This design was run with modified .lib files in place of the original ASAP7 PDK's. Gate delays, capacitances and power were changed (see the excerpt below), so these are not the results of the original ASAP7. The PDK's .lef, .gds and wire RC files are unchanged.

### src/rtl/fifo_arb_mux.sv
// N-channel mux sharing one byte-wide host link: per-client TX FIFOs forwarded as
// headered frames under round-robin arbitration, and RX packets routed by header.
module fifo_arb_mux #(
  parameter int NCH = 4,
  parameter int AW  = 4
) (
  input  logic             CLK,
  input  logic             RESET,
  input  logic [NCH-1:0]   c_wren,
  input  logic [NCH*8-1:0] c_wrdata,
  input  logic [NCH-1:0]   c_wrlast,
  output logic [NCH-1:0]   c_wrfull,
  input  logic [NCH-1:0]   c_rden,
  output logic [NCH-1:0]   c_rdempty,
  output logic [7:0]       c_rddata,
  output logic             com_wren,
  output logic [7:0]       com_wrdata,
  input  logic             com_wrfull,
  output logic             com_rden,
  input  logic [7:0]       com_rddata,
  input  logic             com_rdempty,
  output logic [1:0]       tx_state,
  output logic [1:0]       rx_state
);

  localparam int DEPTH = 1 << AW;
  localparam int CW    = $clog2(NCH);

  typedef enum logic [1:0] {IDLE = 2'd0, HDR = 2'd1, DATA = 2'd2} tx_t;
  typedef enum logic [1:0] {RHDR = 2'd0, RPAY = 2'd1, RDROP = 2'd2} rx_t;

  tx_t            ts;
  rx_t            rs;
  logic [NCH-1:0] empty, full, elig, push, pop;
  logic [8:0]     head [NCH];
  logic [CW-1:0]  gnt, rr_ptr, pick, cand;
  logic           pick_ok, tx_fire, rx_av;
  logic [2:0]     rch;
  logic [4:0]     rcnt;

  // Per-channel FIFO of {last, data} plus a count of complete frames it holds.
  for (genvar k = 0; k < NCH; k++) begin : g_ch
    logic [8:0]  mem [DEPTH];
    logic [AW:0] wptr, rptr, fcnt;

    assign full[k]  = (wptr - rptr) == (AW+1)'(DEPTH);
    assign empty[k] = (wptr == rptr);
    assign head[k]  = mem[rptr[AW-1:0]];
    assign push[k]  = c_wren[k] & ~full[k];
    assign elig[k]  = (fcnt != '0) | full[k];

    always_ff @(posedge CLK) begin
      if (push[k]) mem[wptr[AW-1:0]] <= {c_wrlast[k], c_wrdata[8*k +: 8]};
    end

    always_ff @(posedge CLK or posedge RESET) begin
      if (RESET) begin
        wptr <= '0;
        rptr <= '0;
        fcnt <= '0;
      end else begin
        if (push[k]) wptr <= wptr + 1'b1;
        if (pop[k])  rptr <= rptr + 1'b1;
        case ({push[k] & c_wrlast[k], pop[k] & head[k][8]})
          2'b10:   fcnt <= fcnt + 1'b1;
          2'b01:   fcnt <= fcnt - 1'b1;
          default: fcnt <= fcnt;
        endcase
      end
    end
  end

  assign c_wrfull = full;

  // Scan downward so the last hit is the nearest eligible channel after rr_ptr.
  always_comb begin
    pick    = '0;
    pick_ok = 1'b0;
    cand    = '0;
    for (int i = NCH; i >= 1; i--) begin
      cand = CW'((int'(rr_ptr) + i) % NCH);
      if (elig[cand]) begin
        pick    = cand;
        pick_ok = 1'b1;
      end
    end
  end

  assign tx_fire = (ts == DATA) && !empty[gnt] && !com_wrfull;
  assign pop     = tx_fire ? (NCH'(1) << gnt) : '0;

  always_ff @(posedge CLK or posedge RESET) begin
    if (RESET) begin
      ts     <= IDLE;
      gnt    <= '0;
      rr_ptr <= CW'(NCH - 1);
    end else begin
      case (ts)
        IDLE: if (pick_ok) begin
          gnt    <= pick;
          rr_ptr <= pick;
          ts     <= HDR;
        end
        HDR:  if (!com_wrfull) ts <= DATA;
        DATA: if (tx_fire && head[gnt][8]) ts <= IDLE;
        default: ts <= IDLE;
      endcase
    end
  end

  always_comb begin
    com_wren   = 1'b0;
    com_wrdata = '0;
    if (ts == HDR && !com_wrfull) begin
      com_wren   = 1'b1;
      com_wrdata = {3'(gnt), 5'b00000};
    end else if (tx_fire) begin
      com_wren   = 1'b1;
      com_wrdata = head[gnt][7:0];
    end
  end

  // RX: the header is consumed internally; payload passes straight through.
  assign rx_av = ~com_rdempty;

  always_comb begin
    com_rden  = 1'b0;
    c_rdempty = '1;
    c_rddata  = '0;
    case (rs)
      RHDR:  com_rden = rx_av & ~RESET;
      RPAY: begin
        c_rdempty = ~(NCH'(rx_av) << rch);
        c_rddata  = com_rddata;
        com_rden  = (|(c_rden & (NCH'(1) << rch))) & rx_av;
      end
      RDROP: com_rden = rx_av;
      default: com_rden = 1'b0;
    endcase
  end

  always_ff @(posedge CLK or posedge RESET) begin
    if (RESET) begin
      rs   <= RHDR;
      rch  <= '0;
      rcnt <= '0;
    end else begin
      case (rs)
        RHDR: if (rx_av) begin
          rch  <= com_rddata[7:5];
          rcnt <= com_rddata[4:0];
          rs   <= ({1'b0, com_rddata[7:5]} < 4'(NCH)) ? RPAY : RDROP;
        end
        RPAY, RDROP: if (com_rden) begin
          rcnt <= rcnt - 1'b1;
          if (rcnt == 5'd0) rs <= RHDR;
        end
        default: rs <= RHDR;
      endcase
    end
  end

  assign tx_state = ts;
  assign rx_state = rs;

endmodule

### config.mk
export PLATFORM = asap7
export DESIGN_NAME = fifo_arb_mux
export DESIGN_NICKNAME = d
export VERILOG_FILES = /design/src/rtl/fifo_arb_mux.sv
export SDC_FILE = /design/constraint.sdc
export NUM_CORES = 1
export LEC_CHECK = 0
export BC_NLDM_LIB_FILES = /design/modified/asap7sc7p5t_AO_RVT_FF_nldm_211120.lib /design/modified/asap7sc7p5t_INVBUF_RVT_FF_nldm_220122.lib /design/modified/asap7sc7p5t_OA_RVT_FF_nldm_211120.lib /design/modified/asap7sc7p5t_SIMPLE_RVT_FF_nldm_211120.lib /design/modified/asap7sc7p5t_SEQ_RVT_FF_nldm_220123.lib
export BUFFER_PORTS_ARGS = -buffer_cell BUFx2_ASAP7_75t_R
export CAP_MARGIN = 20
export CORE_ASPECT_RATIO = 1.25
export CORE_UTILIZATION = 50
export CORNER = BC
export CTS_BUF_LIST = BUFx4_ASAP7_75t_R BUFx8_ASAP7_75t_R
export CTS_CLUSTER_DIAMETER = 20
export DETAILED_ROUTE_END_ITERATION = 12
export PLACE_DENSITY = 0.68
export SYNTH_ARGS = -nofsm -noshare
export SYNTH_HDL_FRONTEND = slang
export SYNTH_SLANG_ARGS = --single-unit
### constraint.sdc
# times in ps, capacitances in fF
create_clock -name CLK -period 338 [get_ports CLK]
set_clock_uncertainty 15 [all_clocks]
set_input_delay 16.9 -clock CLK [delete_from_list [all_inputs] [get_ports CLK]]
set_output_delay 16.9 -clock CLK [all_outputs]
set_load 1 [all_outputs]
### asap7_excerpts/config.mk
# Excerpt of asap7/config.mk
# A value set with ?= is a default, which the design's own settings replace.
export DONT_USE_CELLS          = *x1p*_ASAP7* *xp*_ASAP7*
export DONT_USE_CELLS          += SDF* ICG*
export IO_PLACER_H             ?= M4
export IO_PLACER_V             ?= M5
export PLACE_DENSITY ?= 0.60
export MIN_ROUTING_LAYER       ?= M2
export MIN_CLK_ROUTING_LAYER   ?= M4
export MAX_ROUTING_LAYER       ?= M7
### asap7_excerpts/tech.lef
# Excerpt of asap7/lef/asap7_tech_1x_201209.lef
LAYER M2
  TYPE ROUTING ;
  DIRECTION HORIZONTAL ;
  WIDTH 0.018 ;
  PITCH 0.045 0.036 ;
END M2
LAYER M3
  TYPE ROUTING ;
  DIRECTION VERTICAL ;
  PITCH 0.036 ;
  WIDTH 0.018 ;
END M3
LAYER M4
  TYPE ROUTING ;
  DIRECTION HORIZONTAL ;
  PITCH 0.048 ;
  WIDTH 0.024 ;
END M4
LAYER M5
  TYPE ROUTING ;
  DIRECTION VERTICAL ;
  PITCH 0.048 ;
  WIDTH 0.024 ;
END M5
LAYER M6
  TYPE ROUTING ;
  DIRECTION HORIZONTAL ;
  PITCH 0.064 ;
  WIDTH 0.032 ;
END M6
LAYER M7
  TYPE ROUTING ;
  DIRECTION VERTICAL ;
  PITCH 0.064 ;
  WIDTH 0.032 ;
  TYPE ROUTING ;
  DIRECTION VERTICAL ;
END M7
# Excerpt of asap7/lef/asap7sc7p5t_28_R_1x_220121a.lef
SITE asap7sc7p5t
  CLASS CORE ;
  SIZE 0.054 BY 0.270 ;
END asap7sc7p5t
### asap7_excerpts/setRC.tcl
# Excerpt of asap7/setRC.tcl
# kohm/um and fF/um, for estimates until the routed wires are extracted.
set_layer_rc -layer M2 -resistance 4.62311E-02 -capacitance 1.84542E-01
set_layer_rc -layer M3 -resistance 3.63251E-02 -capacitance 1.53955E-01
set_layer_rc -layer M4 -resistance 2.03083E-02 -capacitance 1.89434E-01
set_layer_rc -layer M5 -resistance 1.93005E-02 -capacitance 1.71593E-01
set_layer_rc -layer M6 -resistance 1.18619E-02 -capacitance 1.76146E-01
set_layer_rc -layer M7 -resistance 1.25311E-02 -capacitance 1.47030E-01
set_wire_rc -signal -resistance 3.23151E-02 -capacitance 1.73323E-01
set_wire_rc -clock -resistance 5.13971E-02 -capacitance 1.44549E-01
### asap7_excerpts/modified/cells.lib
/* modified .lib: these are not the original PDK's values */
/* Excerpt of the modified library that the flow read. Cells: for some kinds of gate, the type with
   the most instances after synthesis of the first run. It also covers part of the worst setup path
   after synthesis of the first run. Some of that path's arcs have their delay table, with only the
   index points near the path's slews and loads. Of an arc's conditions, only those that set its
   delay on the path are kept. The other tables are samples, cut to their first index points. Units
   and nominal conditions, the same in each file, are given once. Other cells, attributes and tables
   are omitted. */
/* /design/modified/asap7sc7p5t_AO_RVT_FF_nldm_211120.lib (modified) */
library (asap7sc7p5t_AO_RVT_FF_nldm_211120) {
  delay_model : table_lookup;
  capacitive_load_unit (1,ff);
  leakage_power_unit : "1pW";
  time_unit : "1ps";
  voltage_unit : "1V";
  input_threshold_pct_fall : 50;
  input_threshold_pct_rise : 50;
  nom_voltage : 0.77;
  output_threshold_pct_fall : 50;
  output_threshold_pct_rise : 50;
  slew_lower_threshold_pct_fall : 10;
  slew_lower_threshold_pct_rise : 10;
  slew_upper_threshold_pct_fall : 90;
  slew_upper_threshold_pct_rise : 90;
  lu_table_template (delay_template_7x7_x1) {
    variable_1 : input_net_transition;
    variable_2 : total_output_net_capacitance;
  }
  cell (AO21x1_ASAP7_75t_R) {
    area : 0.08748;
    leakage_power () {
      value : 64.7919;
    }
    pin (Y) {
      direction : output;
      function : "(A1 * A2) + (B)";
      max_capacitance : 46.08;
      timing () {
        related_pin : "B";
        timing_sense : positive_unate;
        timing_type : combinational;
        when : "(!A1 * A2)";
        cell_rise (delay_template_7x7_x1) {
          index_1 ("5, 10");
          index_2 ("0.72, 1.44");
          values ( \
            "8.99841, 10.8556", \
            "10.2937, 12.1264" \
          );
        }
      }
    }
    pin (A1) {
      direction : input;
      capacitance : 0.911412;
      rise_capacitance : 0.911412;
      fall_capacitance : 0.899048;
    }
    pin (A2) {
      direction : input;
      capacitance : 0.932234;
      rise_capacitance : 0.932234;
      fall_capacitance : 0.931981;
    }
    pin (B) {
      direction : input;
      capacitance : 0.932661;
      rise_capacitance : 0.921422;
      fall_capacitance : 0.932661;
    }
  }
}
/* /design/modified/asap7sc7p5t_INVBUF_RVT_FF_nldm_220122.lib (modified) */
library (asap7sc7p5t_INVBUF_RVT_FF_nldm_211120) {
  lu_table_template (delay_template_7x7_x1) {
    variable_1 : input_net_transition;
    variable_2 : total_output_net_capacitance;
  }
  cell (BUFx2_ASAP7_75t_R) {
    area : 0.0729;
    leakage_power () {
      value : 51.3174;
    }
    pin (Y) {
      direction : output;
      function : "A";
      max_capacitance : 92.16;
      timing () {
        related_pin : "A";
        timing_sense : positive_unate;
        timing_type : combinational;
        cell_rise (delay_template_7x7_x1) {
          index_1 ("5, 10");
          index_2 ("1.44, 2.88");
          values ( \
            "8.72644, 10.2991", \
            "9.775, 11.3437" \
          );
        }
      }
    }
    pin (A) {
      direction : input;
      capacitance : 0.859793;
      rise_capacitance : 0.859793;
      fall_capacitance : 0.859292;
    }
  }
  cell (INVx1_ASAP7_75t_R) {
    area : 0.04374;
    leakage_power () {
      value : 19.2436;
    }
    pin (Y) {
      direction : output;
      function : "!A";
      max_capacitance : 46.08;
      timing () {
        related_pin : "A";
        timing_sense : negative_unate;
        timing_type : combinational;
        cell_fall (delay_template_7x7_x1) {
          index_1 ("20, 40, 80");
          index_2 ("0.72, 1.44, 2.88, 5.76");
          values ( \
            "6.10195, 8.33136, 11.7743, 17.4243", \
            "7.66784, 10.6737, 15.3293, 22.3449", \
            "9.517, 13.5505, 19.6972, 29.2141" \
          );
        }
      }
    }
    pin (A) {
      direction : input;
      capacitance : 0.813622;
      rise_capacitance : 0.813577;
      fall_capacitance : 0.813622;
    }
  }
}
/* /design/modified/asap7sc7p5t_OA_RVT_FF_nldm_211120.lib (modified) */
library (asap7sc7p5t_OA_RVT_FF_nldm_211120) {
  lu_table_template (delay_template_7x7_x1) {
    variable_1 : input_net_transition;
    variable_2 : total_output_net_capacitance;
  }
  power_lut_template (power_template_7x7_x1) {
    variable_1 : input_transition_time;
    variable_2 : total_output_net_capacitance;
  }
  cell (OA211x2_ASAP7_75t_R) {
    area : 0.11664;
    pin (Y) {
      direction : output;
      function : "(A1 * B * C) + (A2 * B * C)";
      max_capacitance : 92.16;
      timing () {
        related_pin : "C";
        timing_sense : positive_unate;
        timing_type : combinational;
        when : "(A1 * A2 * B)";
        cell_fall (delay_template_7x7_x1) {
          index_1 ("10, 20");
          index_2 ("2.88, 5.76, 11.52");
          values ( \
            "22.1118, 25.3508, 30.7544", \
            "24.4117, 27.6402, 33.0691" \
          );
        }
      }
    }
    pin (A1) {
      direction : input;
      capacitance : 0.790102;
      rise_capacitance : 0.783493;
      fall_capacitance : 0.790102;
    }
    pin (A2) {
      direction : input;
      capacitance : 0.832812;
      rise_capacitance : 0.832298;
      fall_capacitance : 0.832812;
    }
    pin (B) {
      direction : input;
      capacitance : 0.638045;
      rise_capacitance : 0.638045;
      fall_capacitance : 0.628225;
    }
    pin (C) {
      direction : input;
      capacitance : 0.653001;
      rise_capacitance : 0.653001;
      fall_capacitance : 0.641147;
    }
  }
  cell (OA21x2_ASAP7_75t_R) {
    area : 0.10206;
    leakage_power () {
      value : 63.9322;
    }
    pin (Y) {
      direction : output;
      function : "(A1 * B) + (A2 * B)";
      max_capacitance : 92.16;
      internal_power () {
        related_pin : "B";
        when : "(!A1 * A2)";
        rise_power (power_template_7x7_x1) {
          index_1 ("5, 10");
          index_2 ("1.44, 2.88");
          values ( \
            "0.364815, 0.381698", \
            "0.354902, 0.370664" \
          );
        }
      }
    }
    pin (A1) {
      direction : input;
      capacitance : 0.902801;
      rise_capacitance : 0.890775;
      fall_capacitance : 0.902801;
    }
    pin (A2) {
      direction : input;
      capacitance : 0.946795;
      rise_capacitance : 0.946795;
      fall_capacitance : 0.946695;
    }
    pin (B) {
      direction : input;
      capacitance : 0.929029;
      rise_capacitance : 0.929029;
      fall_capacitance : 0.918708;
    }
  }
}
/* /design/modified/asap7sc7p5t_SIMPLE_RVT_FF_nldm_211120.lib (modified) */
library (asap7sc7p5t_SIMPLE_RVT_FF_nldm_250407) {
  lu_table_template (delay_template_7x7) {
    variable_1 : input_net_transition;
    variable_2 : total_output_net_capacitance;
  }
  power_lut_template (power_template_7x7) {
    variable_1 : input_transition_time;
    variable_2 : total_output_net_capacitance;
  }
  cell (AND3x1_ASAP7_75t_R) {
    area : 0.08748;
    cell_leakage_power : 39.3342;
    leakage_power () {
      value : 39.3342;
    }
    pin (Y) {
      direction : output;
      function : "(A * B * C)";
      max_capacitance : 46.08;
    }
    pin (A) {
      direction : input;
      capacitance : 0.921184;
      rise_capacitance : 0.919915;
      fall_capacitance : 0.921184;
    }
    pin (B) {
      direction : input;
      capacitance : 0.86355;
      rise_capacitance : 0.86355;
      fall_capacitance : 0.847799;
    }
    pin (C) {
      direction : input;
      capacitance : 0.910038;
      rise_capacitance : 0.910038;
      fall_capacitance : 0.893204;
    }
  }
  cell (AND3x2_ASAP7_75t_R) {
    area : 0.10206;
    pin (Y) {
      direction : output;
      function : "(A * B * C)";
      max_capacitance : 92.16;
      timing () {
        related_pin : "A";
        timing_sense : positive_unate;
        timing_type : combinational;
        cell_fall (delay_template_7x7) {
          index_1 ("10, 20, 40");
          index_2 ("1.44, 2.88, 5.76");
          values ( \
            "11.9015, 13.741, 16.9437", \
            "14.4641, 16.3229, 19.5452", \
            "17.9953, 19.9565, 23.279" \
          );
        }
      }
    }
    pin (A) {
      direction : input;
      capacitance : 0.922318;
      rise_capacitance : 0.921104;
      fall_capacitance : 0.922318;
    }
    pin (B) {
      direction : input;
      capacitance : 0.863392;
      rise_capacitance : 0.863392;
      fall_capacitance : 0.847904;
    }
    pin (C) {
      direction : input;
      capacitance : 0.91018;
      rise_capacitance : 0.91018;
      fall_capacitance : 0.893483;
    }
  }
  cell (FAx1_ASAP7_75t_R) {
    area : 0.20412;
    cell_leakage_power : 152.702;
    leakage_power () {
      value : 152.702;
    }
    pin (CON) {
      direction : output;
      function : "(!A * !B) + (!A * !CI) + (!B * !CI)";
      max_capacitance : 46.08;
      timing () {
        related_pin : "CI";
        timing_sense : negative_unate;
        timing_type : combinational;
        when : "(!A * B)";
        cell_rise (delay_template_7x7) {
          index_1 ("10, 20, 40");
          index_2 ("1.44, 2.88");
          values ( \
            "14.1056, 19.8248", \
            "16.4038, 22.1289", \
            "20.8257, 26.8913" \
          );
        }
      }
    }
    pin (SN) {
      direction : output;
      function : "(A * B * !CI) + (A * !B * CI) + (!A * B * CI) + (!A * !B * !CI)";
      max_capacitance : 46.08;
    }
    pin (A) {
      direction : input;
      capacitance : 2.32934;
      rise_capacitance : 2.32934;
      fall_capacitance : 2.3272;
    }
    pin (B) {
      direction : input;
      capacitance : 2.55586;
      rise_capacitance : 2.55213;
      fall_capacitance : 2.55586;
    }
    pin (CI) {
      direction : input;
      capacitance : 1.88247;
      rise_capacitance : 1.87991;
      fall_capacitance : 1.88247;
    }
  }
  cell (NAND2x1_ASAP7_75t_R) {
    area : 0.08748;
    cell_leakage_power : 55.4973;
    leakage_power () {
      value : 55.4973;
    }
    pin (Y) {
      direction : output;
      function : "(!A) + (!B)";
      max_capacitance : 46.08;
      timing () {
        related_pin : "A";
        timing_sense : negative_unate;
        timing_type : combinational;
        cell_rise (delay_template_7x7) {
          index_1 ("5, 10");
          index_2 ("0.72, 1.44");
          values ( \
            "6.82435, 8.58634", \
            "8.2667, 10.0392" \
          );
        }
      }
      internal_power () {
        related_pin : "B";
        rise_power (power_template_7x7) {
          index_1 ("5, 10");
          index_2 ("0.72, 1.44, 2.88");
          values ( \
            "0.269352, 0.294488, 0.317488", \
            "0.245665, 0.267473, 0.29284" \
          );
        }
      }
    }
    pin (A) {
      direction : input;
      capacitance : 1.19767;
      rise_capacitance : 1.19767;
      fall_capacitance : 1.16029;
    }
    pin (B) {
      direction : input;
      capacitance : 1.19941;
      rise_capacitance : 1.19762;
      fall_capacitance : 1.19941;
    }
  }
  cell (NOR2x1_ASAP7_75t_R) {
    area : 0.08748;
    cell_leakage_power : 35.7809;
    leakage_power () {
      value : 35.7809;
    }
    pin (Y) {
      direction : output;
      function : "(!A * !B)";
      max_capacitance : 46.08;
      timing () {
        related_pin : "A";
        timing_sense : negative_unate;
        timing_type : combinational;
        cell_fall (delay_template_7x7) {
          index_1 ("10, 20");
          index_2 ("2.88, 5.76");
          values ( \
            "12.5039, 18.6756", \
            "15.3643, 21.5738" \
          );
        }
      }
    }
    pin (A) {
      direction : input;
      capacitance : 1.23107;
      rise_capacitance : 1.18961;
      fall_capacitance : 1.23107;
    }
    pin (B) {
      direction : input;
      capacitance : 1.24773;
      rise_capacitance : 1.24773;
      fall_capacitance : 1.24552;
    }
  }
  cell (OR3x1_ASAP7_75t_R) {
    area : 0.08748;
    cell_leakage_power : 57.5173;
    leakage_power () {
      value : 57.5173;
    }
    pin (Y) {
      direction : output;
      function : "(A) + (B) + (C)";
      max_capacitance : 46.08;
    }
    pin (A) {
      direction : input;
      capacitance : 0.869414;
      rise_capacitance : 0.869414;
      fall_capacitance : 0.867781;
    }
    pin (B) {
      direction : input;
      capacitance : 0.815539;
      rise_capacitance : 0.799942;
      fall_capacitance : 0.815539;
    }
    pin (C) {
      direction : input;
      capacitance : 0.859536;
      rise_capacitance : 0.842107;
      fall_capacitance : 0.859536;
    }
  }
  cell (OR3x2_ASAP7_75t_R) {
    area : 0.10206;
    pin (Y) {
      direction : output;
      function : "(A) + (B) + (C)";
      max_capacitance : 92.16;
      timing () {
        related_pin : "A";
        timing_sense : positive_unate;
        timing_type : combinational;
        cell_fall (delay_template_7x7) {
          index_1 ("10, 20, 40");
          index_2 ("1.44, 2.88, 5.76");
          values ( \
            "24.9144, 27.9424, 32.8609", \
            "27.8791, 30.9006, 35.8112", \
            "33.5769, 36.6558, 41.5819" \
          );
        }
      }
    }
    pin (A) {
      direction : input;
      capacitance : 0.870579;
      rise_capacitance : 0.870579;
      fall_capacitance : 0.869203;
    }
    pin (B) {
      direction : input;
      capacitance : 0.815468;
      rise_capacitance : 0.799718;
      fall_capacitance : 0.815468;
    }
    pin (C) {
      direction : input;
      capacitance : 0.855733;
      rise_capacitance : 0.838389;
      fall_capacitance : 0.855733;
    }
  }
  cell (TIEHIx1_ASAP7_75t_R) {
    area : 0.04374;
    cell_leakage_power : 0.890791;
    leakage_power () {
      value : 0.890791;
    }
    pin (H) {
      direction : output;
      function : "1";
    }
  }
  cell (XNOR2x2_ASAP7_75t_R) {
    area : 0.16038;
    cell_leakage_power : 120.405;
    leakage_power () {
      value : 120.405;
    }
    pin (Y) {
      direction : output;
      function : "(A * B) + (!A * !B)";
      max_capacitance : 92.16;
    }
    pin (A) {
      direction : input;
      capacitance : 1.13635;
      rise_capacitance : 1.12962;
      fall_capacitance : 1.13635;
    }
    pin (B) {
      direction : input;
      capacitance : 1.06506;
      rise_capacitance : 1.06506;
      fall_capacitance : 0.964128;
    }
  }
  cell (XOR2x2_ASAP7_75t_R) {
    area : 0.16038;
    pin (Y) {
      direction : output;
      function : "(A * !B) + (!A * B)";
      max_capacitance : 92.16;
      timing () {
        related_pin : "B";
        timing_sense : non_unate;
        timing_type : combinational;
        cell_fall (delay_template_7x7) {
          index_1 ("20, 40, 80");
          index_2 ("1.44, 2.88, 5.76");
          values ( \
            "15.3822, 17.1579, 20.0818", \
            "18.0883, 19.9042, 22.8758", \
            "22.1367, 24.0447, 27.1058" \
          );
        }
      }
    }
    pin (A) {
      direction : input;
      capacitance : 1.04562;
      rise_capacitance : 0.964655;
      fall_capacitance : 1.04562;
    }
    pin (B) {
      direction : input;
      capacitance : 1.13583;
      rise_capacitance : 1.13583;
      fall_capacitance : 1.12896;
    }
  }
}
/* /design/modified/asap7sc7p5t_SEQ_RVT_FF_nldm_220123.lib (modified) */
library (asap7sc7p5t_SEQ_RVT_FF_nldm_220123) {
  lu_table_template (delay_template_7x7) {
    variable_1 : input_net_transition;
    variable_2 : total_output_net_capacitance;
  }
  power_lut_template (passive_power_template_7x1) {
    variable_1 : input_transition_time;
  }
  cell (DFFASRHQNx1_ASAP7_75t_R) {
    area : 0.37908;
    pin (QN) {
      direction : output;
      function : "IQN";
      max_capacitance : 46.08;
      timing () {
        related_pin : "CLK";
        timing_sense : non_unate;
        timing_type : rising_edge;
        cell_rise (delay_template_7x7) {
          index_1 ("5, 10");
          index_2 ("5.76, 11.52, 23.04");
          values ( \
            "40.8679, 52.8859, 75.3579", \
            "41.9819, 54.0269, 76.4507" \
          );
        }
      }
    }
    pin (CLK) {
      direction : input;
      capacitance : 0.583656;
      rise_capacitance : 0.583656;
      fall_capacitance : 0.583431;
    }
    pin (D) {
      direction : input;
      capacitance : 0.723178;
      rise_capacitance : 0.723178;
      fall_capacitance : 0.719793;
    }
    pin (RESETN) {
      direction : input;
      capacitance : 0.931374;
      rise_capacitance : 0.931374;
      fall_capacitance : 0.928351;
    }
    pin (SETN) {
      direction : input;
      capacitance : 1.35077;
      rise_capacitance : 1.34805;
      fall_capacitance : 1.35077;
    }
    ff (IQN,IQNN) {
      clear : "!SETN";
      clocked_on : "CLK";
      next_state : "!D";
      preset : "!RESETN";
    }
  }
  cell (DFFHQNx1_ASAP7_75t_R) {
    area : 0.2916;
    leakage_power () {
      value : 135.628;
    }
    pin (QN) {
      direction : output;
      function : "IQN";
      max_capacitance : 46.08;
    }
    pin (CLK) {
      direction : input;
      capacitance : 0.605532;
      rise_capacitance : 0.600241;
      fall_capacitance : 0.605532;
      internal_power () {
        when : "(!D * !QN)";
        fall_power (passive_power_template_7x1) {
          index_1 ("5, 10");
          values ( \
            "1.00731, 0.999183" \
          );
        }
      }
    }
    pin (D) {
      direction : input;
      capacitance : 0.720766;
      rise_capacitance : 0.720766;
      fall_capacitance : 0.718337;
    }
    ff (IQN,IQNN) {
      clocked_on : "CLK";
      next_state : "!D";
    }
  }
}
The following results are with the modified .lib, not the original.
; ---- The excerpt's cells in the synthesized netlist of the first run
[synth_cell_usage]
columns = cell, n, area_um2
row1 = NAND2x1, 719, 62.898
row2 = DFFHQNx1, 576, 167.962
row3 = OA21x2, 470, 47.968
row4 = INVx1, 372, 16.271
row5 = OA211x2, 296, 34.525
row6 = BUFx2, 255, 18.590
row7 = AO21x1, 239, 20.908
row8 = OR3x1, 181, 15.834
row9 = NOR2x1, 176, 15.396
row10 = AND3x1, 91, 7.961
row11 = DFFASRHQNx1, 76, 28.810
row12 = XNOR2x2, 44, 7.057
row13 = XOR2x2, 22, 3.528
row14 = FAx1, 8, 1.633
row15 = OR3x2, 6, 0.612
row16 = AND3x2, 1, 0.102
row17 = TIEHIx1, 1, 0.044
row18 = other types (30), 182, 20.383
row19 = all cells, 3715, 470.482

; ---- Worst setup path after synthesis of the first run, arc by arc
; No wires, ideal clock.
[synth_launch]
path_kind = register to register
launch_clock_arrival_ps = 0.0
[synth_arcs]
columns = cell, pins, edges, input_transition_ps, fanout, load_fF, cell_delay_ps, out_arrival_ps
row1 = DFFASRHQNx1, CLK->QN, rise->rise, 0.0, 6, 6.89, 42.1, 42.1
row2 = XOR2x2, B->Y, rise->fall, 36.6, 1, 0.82, 16.9, 59.0
row3 = OR4x2, B->Y, fall->fall, 5.2, 7, 7.14, 42.1, 101.1
row4 = OR3x2, A->Y, fall->fall, 27.7, 2, 4.13, 35.3, 136.3
row5 = AND3x2, A->Y, fall->fall, 17.9, 6, 4.34, 17.4, 153.8
row6 = OA211x2, C->Y, fall->fall, 11.8, 5, 4.64, 24.5, 178.2
row7 = INVx1, A->Y, fall->rise, 13.4, 2, 2.59, 10.6, 188.9
row8 = NOR2x1, A->Y, rise->fall, 15.1, 2, 3.76, 15.9, 204.7
row9 = FAx1, CI->CON, fall->rise, 22.2, 3, 2.57, 21.4, 226.1
row10 = INVx1, A->Y, rise->fall, 34.2, 1, 2.56, 13.3, 239.5
row11 = FAx1, B->CON, fall->rise, 16.5, 2, 1.84, 18.2, 257.6
row12 = OA211x2, C->Y, rise->rise, 28.7, 1, 0.92, 15.5, 273.2
row13 = AO21x1, B->Y, rise->rise, 6.2, 1, 1.07, 10.2, 283.4
row14 = XNOR2x2, B->Y, rise->rise, 8.8, 1, 0.72, 14.0, 297.3
[synth_capture]
arrival_time_ps = 297.3
required_time_ps = 312.4
slack_ps = 15.1

The following results are with the modified .lib, not the original.
==> results.txt, run 1 <==
Avg Inst Size Synth = 0.127 µm²
I/O pin total = 86
Nets = 4087
DRC = 0
Worst Setup End Kind = output port
total CTS buffers = 55
library cells used by synthesis = 47
htree depth = 2
input/output buffers = 85
Die Width = 29.4 µm
Site Rows = 126
sequential fraction of the synthesis area = 41.8%
WL final = 10000 µm
Tcrit/Tclk final = 101%
CTS tree = built
Slew @ Worst Pin = 169 ps
leak pwr = 233 nW
clock transition at the registers of the reported paths = 12 ps
pin count of the biggest net entering global routing = 106
CTS root buffer = BUFx8
share of cells above drive strength 1 = 35.9%
post-route ant nets = 0
Post-Syn Instances = 3715
setup ws final = -3.77 ps
Final HPWL DP = 6290 µm
drt via density = 7.43
first-pass GRT wire length = 15200 µm
Crit path arrival time = 310 ps
post-layout minimum cycle time = 342 ps
post-synthesis register bit count = 652
most common cell after layout, fill and taps aside = NAND2x1
effective utilization at floorplan = 50.5%
yosys warns = 1
Worst Hold Class = primary input to register
failing checks = setup timing
routability cong. = 0.574
ys flop type = DFFHQNx1
mapped cell area = 470 µm²
Post-synth ARST share = 11.7%
maximum vdd drop = 12.3 mV
most frequent cells in the layout = NAND2x1, DFFHQNx1, OA21x2
Die Y = 36.3 µm
Hold Vio Cnt, Final = 0
Total GRT Usage = 11.0%
Post-Layout Cell Count = 4384
later-pin clock latency in the skew report = 52 ps
clock sink total = 652
P&R area growth vs syn = 8.95%
Max-cap violations = 0
Power Density = 43100 nW/µm²
total grt overflow = 0
post-place setup slack = 20.8 ps
crit-path max FO = 55
CP Class = register to output port
final setup vio count = 4
vias = 32580
type of origin of the critical path = register
placed cells = 4018
Peak Freq = 2.93 GHz
die area = 1070 µm²
core box area = 931 µm²
Final Max Slew Viols = 0
Iteration-0 DRC Markers = 684
Wirelength per Cell = 2.28 µm
number of global-route vias before repair = 28606
CP Data Required Time = 306 ps
CTS Buffer Depth = 3
Detailed Routing Iterations Pass 1 = 4
Rel. slew slack = 47.2%
outcome = complete, but fails checks
antenna fix cells = 0
[layout make-up]
cell class / count / area (µm²)
fill: 5075 / 419
multi-input combinational: 2403 / 236
sequential: 652 / 197
timing repair buffer: 462 / 37.4
inverter: 373 / 16.4
clock buffer: 70 / 11.8
tap: 316 / 9.21
tie: 76 / 3.32
clock inverter: 32 / 1.76
[final timing paths]
kind | startpoint | slack (ps) | to | cells past startpoint
setup reg to reg | g_ch[1].rptr[0]$_DFFE_PP0P_ | 8 | g_ch[0].fcnt[3]$_DFFE_PP0P_ | 13
max in group asynchronous | RESET | 256 | rr_ptr[0]$_DFFE_PP1P_ | 7
hold / removal | c_wrdata[8] | 6 | g_ch[1].mem[11][0]$_DFFE_PP_ | 5
setup / recovery | g_ch[0].rptr[0]$_DFFE_PP0P_ | -4 | com_wrdata[0] | 9
hold reg to reg | g_ch[3].mem[15][6]$_DFFE_PP_ | 19 | g_ch[3].mem[15][6]$_DFFE_PP_ | 2
min in group asynchronous | RESET | 8 | g_ch[0].rptr[2]$_DFFE_PP0P_ | 7
[per-layer routing]
layer | wire length, µm | track usage (%) | vias to the layer above
M3 | 5170 | 23.9 | 1423
M2 | 3910 | 25.9 | 18174
M6 | 0 | 0 | 0
M4 | 720 | 1.42 | 168
M1 | - | - | 12815
M7 | 0 | 0 | -
M5 | 211 | 1.81 | 0
[registers in the layout (all words and copies together), names as in the netlist]
name       count
g_ch.fcnt     20
g_ch.mem     576
g_ch.rptr     20
g_ch.wptr     20
gnt            2
rch            3
rcnt           5
rr_ptr         2
rx_state       2
tx_state       2
[critical path, stage by stage, from the launching register on]
cell         delay, ps
DFFASRHQNx1         40
BUFx6f              14
BUFx5               22
OA211x2             34
OR3x1               24
AND3x1              15
OR3x1               24
AND3x1              14
OA21x2              14
BUFx2                9
[synth_stat cells, types with 8 or more instances]
cell type      n  area (µm²)
DFFASRHQNx1   76        28.8
OR3x1        181        15.8
AND4x1        12        1.22
NOR2x1       176        15.4
AOI21x1        9        1.05
AND2x2        38        3.32
OR4x1         19        1.94
FAx1           8        1.63
NAND2x1      719        62.9
OR2x2         15        1.31
DFFHQNx1     576         168
AO21x1       239        20.9
OA21x2       470        48.0
INVx1        372        16.3
XNOR2x2       44        7.06
BUFx2        255        18.6
OA211x2      296        34.5
OAI21x1       14        1.63
BUFx3         23        2.01
AND3x1        91        7.96
XOR2x2        22        3.53
[cell families (layout without fill, tap and decap cells)]
kind of cell	count (synthesis)	in the layout	synth area share (%)
simple gates	1274	1274	24.1
compound gates	1054	1054	23.4
flops	652	652	41.8
buf+inv	659	937	8.05
xor+xnor	67	67	2.29
other cells	1	76	0.00930
fa+ha+maj	8	8	0.347
[timing repair]
| action | CTS | global route |
|---|---|---|
| cloned | 0 | 7 |
| setup buffers | 0 | 11 |
| hold endpoints to repair | 629 | 0 |
| resized for setup | 13 | 27 |
| setup endpoints to repair | 8 | 130 |
| pin swaps | 0 | 7 |
| hold buffers | 246 | 0 |
[per-stage QoR]
stage                     total power [mW]  utilization [%]  hold slack [ps]  TNS, ps  instance area, µm²
after detailed placement              19.6             51.3             14.3        0                 478
after global placement                19.6             51.3             14.2        0                 478
after global routing                  22.6             55.0             2.38    -4.23                 513
after CTS                             21.9             54.7           0.0227        0                 510
after floorplan                       18.9                -             5.11        0                 474
final                                 22.1             55.0             5.85    -8.29                 513
[report_power, final]
part           switching [mW]  internal (mW)
sequential               1.28           7.65
clock                    1.17          0.961
combinational            4.30           6.73
(Power assumes the default switching activity.)
==> run 2: changes to the inputs <==
Settings changed: ABC_AREA set to 1.
The following results are with the modified .lib, not the original.
==> results.txt, run 2 <==
XOR/XNOR Fraction of Synth Area = 2.37% (+0.084 points)
Tcrit/Tclk final = 97.2% (-3.9 points)
Detailed Routing Iterations Pass 1 = 4 (unchanged)
Crit path arrival time = 297 ps (-13 ps)
drt via density = 7.42 (-0.22%)
mapped cell area = 455 µm² (-3.3%)
simple-gate share of the synthesized area = 20.4% (-3.7 points)
htree depth = 2 (unchanged)
Yosys top cell by area = DFFHQNx1
setup ws final = 9.31 ps (+13.1 ps)
pin count of the biggest net entering global routing = 51 (-52%)
Post-synth ARST share = 11.7% (unchanged)
yosys warns = 1 (unchanged)
Site Rows = 124 (-1.6%)
number of global-route vias before repair = 27343 (-4.4%)
RSZ-0062 raised after global routing = no
effective utilization at floorplan = 50.4% (-0.075 points)
Worst Hold Class = primary input to register
CP Data Required Time = 306 ps (about the same)
post-route ant nets = 0 (unchanged)
CTS tree = built
CTS Buffer Depth = 3 (unchanged)
final setup vio count = 0 (-4)
type of origin of the critical path = register
Yosys top cell area share = 36.9% (+1.2 points)
Compound-Gate Fraction of Synth Area = 27.5% (+4.1 points)
Peak Freq = 3.04 GHz (+4.0%)
largest family of logic cells by synthesized area = compound AO/OA/AOI/OAI gates
routability cong. = 0.585 (+2.0%)
Max-cap violations = 0 (unchanged)
Worst Setup End Kind = output port
Post-Layout Cell Count = 4127 (-5.9%)
most area-consuming cells after synthesis = DFFHQNx1, AO21x1, NOR2x1, DFFASRHQNx1, OA21x2
Rel. slew slack = 42.4% (-4.8 points)
clock sink total = 652 (unchanged)
die area = 1040 µm² (-3.1%)
Design Area, Final = 496 µm² (-3.3%)
DRC = 0 (unchanged)
Slew @ Worst Pin = 184 ps (+15.4 ps)
input/output buffers = 85 (unchanged)
post-place setup slack = 15.4 ps (-5.50 ps)
antenna fix cells = 0 (unchanged)
dpl cell area = 463 µm² (-3.1%)
CTS root buffer = BUFx8
crit-path max FO = 23 (-58%)
Nets = 3838 (-6.1%)
postcts setup bufs = 0 (unchanged)
Tot Pwr = 22.3 mW (+0.96%)
most common cell after layout, fill and taps aside = AO21x1
CP Class = register to output port
Final Max Slew Viols = 0 (unchanged)
ys flop type = DFFHQNx1
Final HPWL DP = 6390 µm (+1.5%)
Iteration-0 DRC Markers = 488 (-29%)
maximum vdd drop = 14.9 mV (+21%)
Die Y = 35.7 µm (-1.6%)
core box area = 902 µm² (-3.1%)
post-synthesis register bit count = 652 (unchanged)
Min Hold Slack = 3.87 ps (-1.98 ps)
most frequent cells in the layout = AO21x1, NOR2x1, DFFHQNx1
P&R area growth vs syn = 8.93% (about the same)
later-pin clock latency in the skew report = 53 ps (about the same)
setup TNS = 0 ps (+8.29 ps)
Die Width = 29.0 µm (-1.5%)
outcome = completed
fin util = 54.9% (-0.092 points)
Wirelength per Cell = 2.33 µm (+2.1%)
library cells used by synthesis = 47 (unchanged)
WL final = 9620 µm (-3.9%)
adder-cell share of the synthesized area = 0.359% (+0.012 points)
post-layout minimum cycle time = 329 ps (-13.1 ps)
I/O pin total = 86 (unchanged)
Hold Vio Cnt, Final = 0 (unchanged)
Power Density = 45000 nW/µm² (+4.4%)
leak pwr = 216 nW (-7.2%)
count leader, synth = AO21x1
clock transition at the registers of the reported paths = 11 ps (about the same)
placed cells = 3773 (-6.1%)
Post-synth top cells = AO21x1, NOR2x1, DFFHQNx1
Post-Syn Instances = 3443 (-7.3%)
max FFs per register = 576 (unchanged)
sequential fraction of the synthesis area = 43.2% (+1.4 points)
total CTS buffers = 56 (+1.8%)
Total GRT Usage = 11.0% (+0.045 points)
first-pass GRT wire length = 14700 µm (-3.6%)
vias = 30602 (-6.1%)
Avg Inst Size Synth = 0.132 µm² (+4.4%)
share of cells above drive strength 1 = 26.2% (-9.7 points)
total grt overflow = 0 (unchanged)
run 2: cell count changes after synthesis, moves of 56 or more:
cell and change:
NOR2x1 +470, NOR2x2 +61, OR3x1 -173, OA211x2 -247, NAND2x1 -588, AO21x1 +550
OAI21x1 +56, INVx1 -143, BUFx2 -102, OA21x2 -246
run 2: where the power goes:
group / total, mW / leakage, nW / internal (mW) / switching, mW
Sequential: 9.19 / 87.2 / 7.87 / 1.33
Combinational: 10.9 / 122 / 6.21 / 4.71
Clock: 2.18 / 6.88 / 1.01 / 1.17
run 2: timing repair:
item | in CTS | in global routing
setup endpoints to repair | 8 | 4
resized for setup | 1 | 1
hold endpoints to repair | 555 | 0
hold buffers | 254 | 0
run 2: final timing paths:
path | startpoint | endpoint | slack (ps) | cells past startpoint
min in group asynchronous | RESET | rch[2]$_DFFE_PP0P_ | 8 | 5
worst max-delay path | g_ch[1].rptr[0]$_DFFE_PP0P_ | com_wrdata[2] | 9 | 11
worst min-delay path | c_wrdata[21] | g_ch[2].mem[5][5]$_DFFE_PP_ | 4 | 5
max in group asynchronous | RESET | g_ch[3].wptr[2]$_DFFE_PP0P_ | 209 | 6
worst max register to register | g_ch[2].rptr[0]$_DFFE_PP0P_ | g_ch[2].fcnt[3]$_DFFE_PP0P_ | 16 | 15
worst min register to register | g_ch[1].mem[11][6]$_DFFE_PP_ | g_ch[1].mem[11][6]$_DFFE_PP_ | 20 | 2
run 2: kinds of logic (layout without fill, tap and decap cells):
family,after synthesis,in the layout
compound gates,1275,1275
simple gates,989,989
flops,652,652
buf+inv,451,749
xor+xnor,67,67
fa+ha+maj,8,8
other cells,1,76
run 2: critical path, stage by stage, from the launching register on:
cell	delay, ps
DFFASRHQNx1	41
BUFx3	21
INVx2	29
NOR2x2	24
BUFx6f	15
AO21x1	19
AO221x1	20
OA211x2	19
OAI21x1	8
OA21x2	12
AOI21x1	7
BUFx2	10
run 2: cell type report:
class / count / area (µm²)
Inverter: 238 / 10.6
Sequential cell: 652 / 197
Tap cell: 311 / 9.07
Clock inverter: 29 / 1.60
Multi-Input combinational cell: 2339 / 231
Fill cell: 4756 / 406
Timing Repair Buffer: 411 / 31.3
Clock buffer: 71 / 12.4
Tie cell: 76 / 3.32
run 2: per-layer routing:
metal	global-route usage, %	vias up	wire, µm	share of wire [%]
M1	-	12043	-	-
M2	26.0	17088	3760	39
M3	23.7	1283	4940	51
M4	1.78	188	704	7.3
M5	1.92	0	215	2.2
M6	0	0	0	0
M7	0	-	0	0
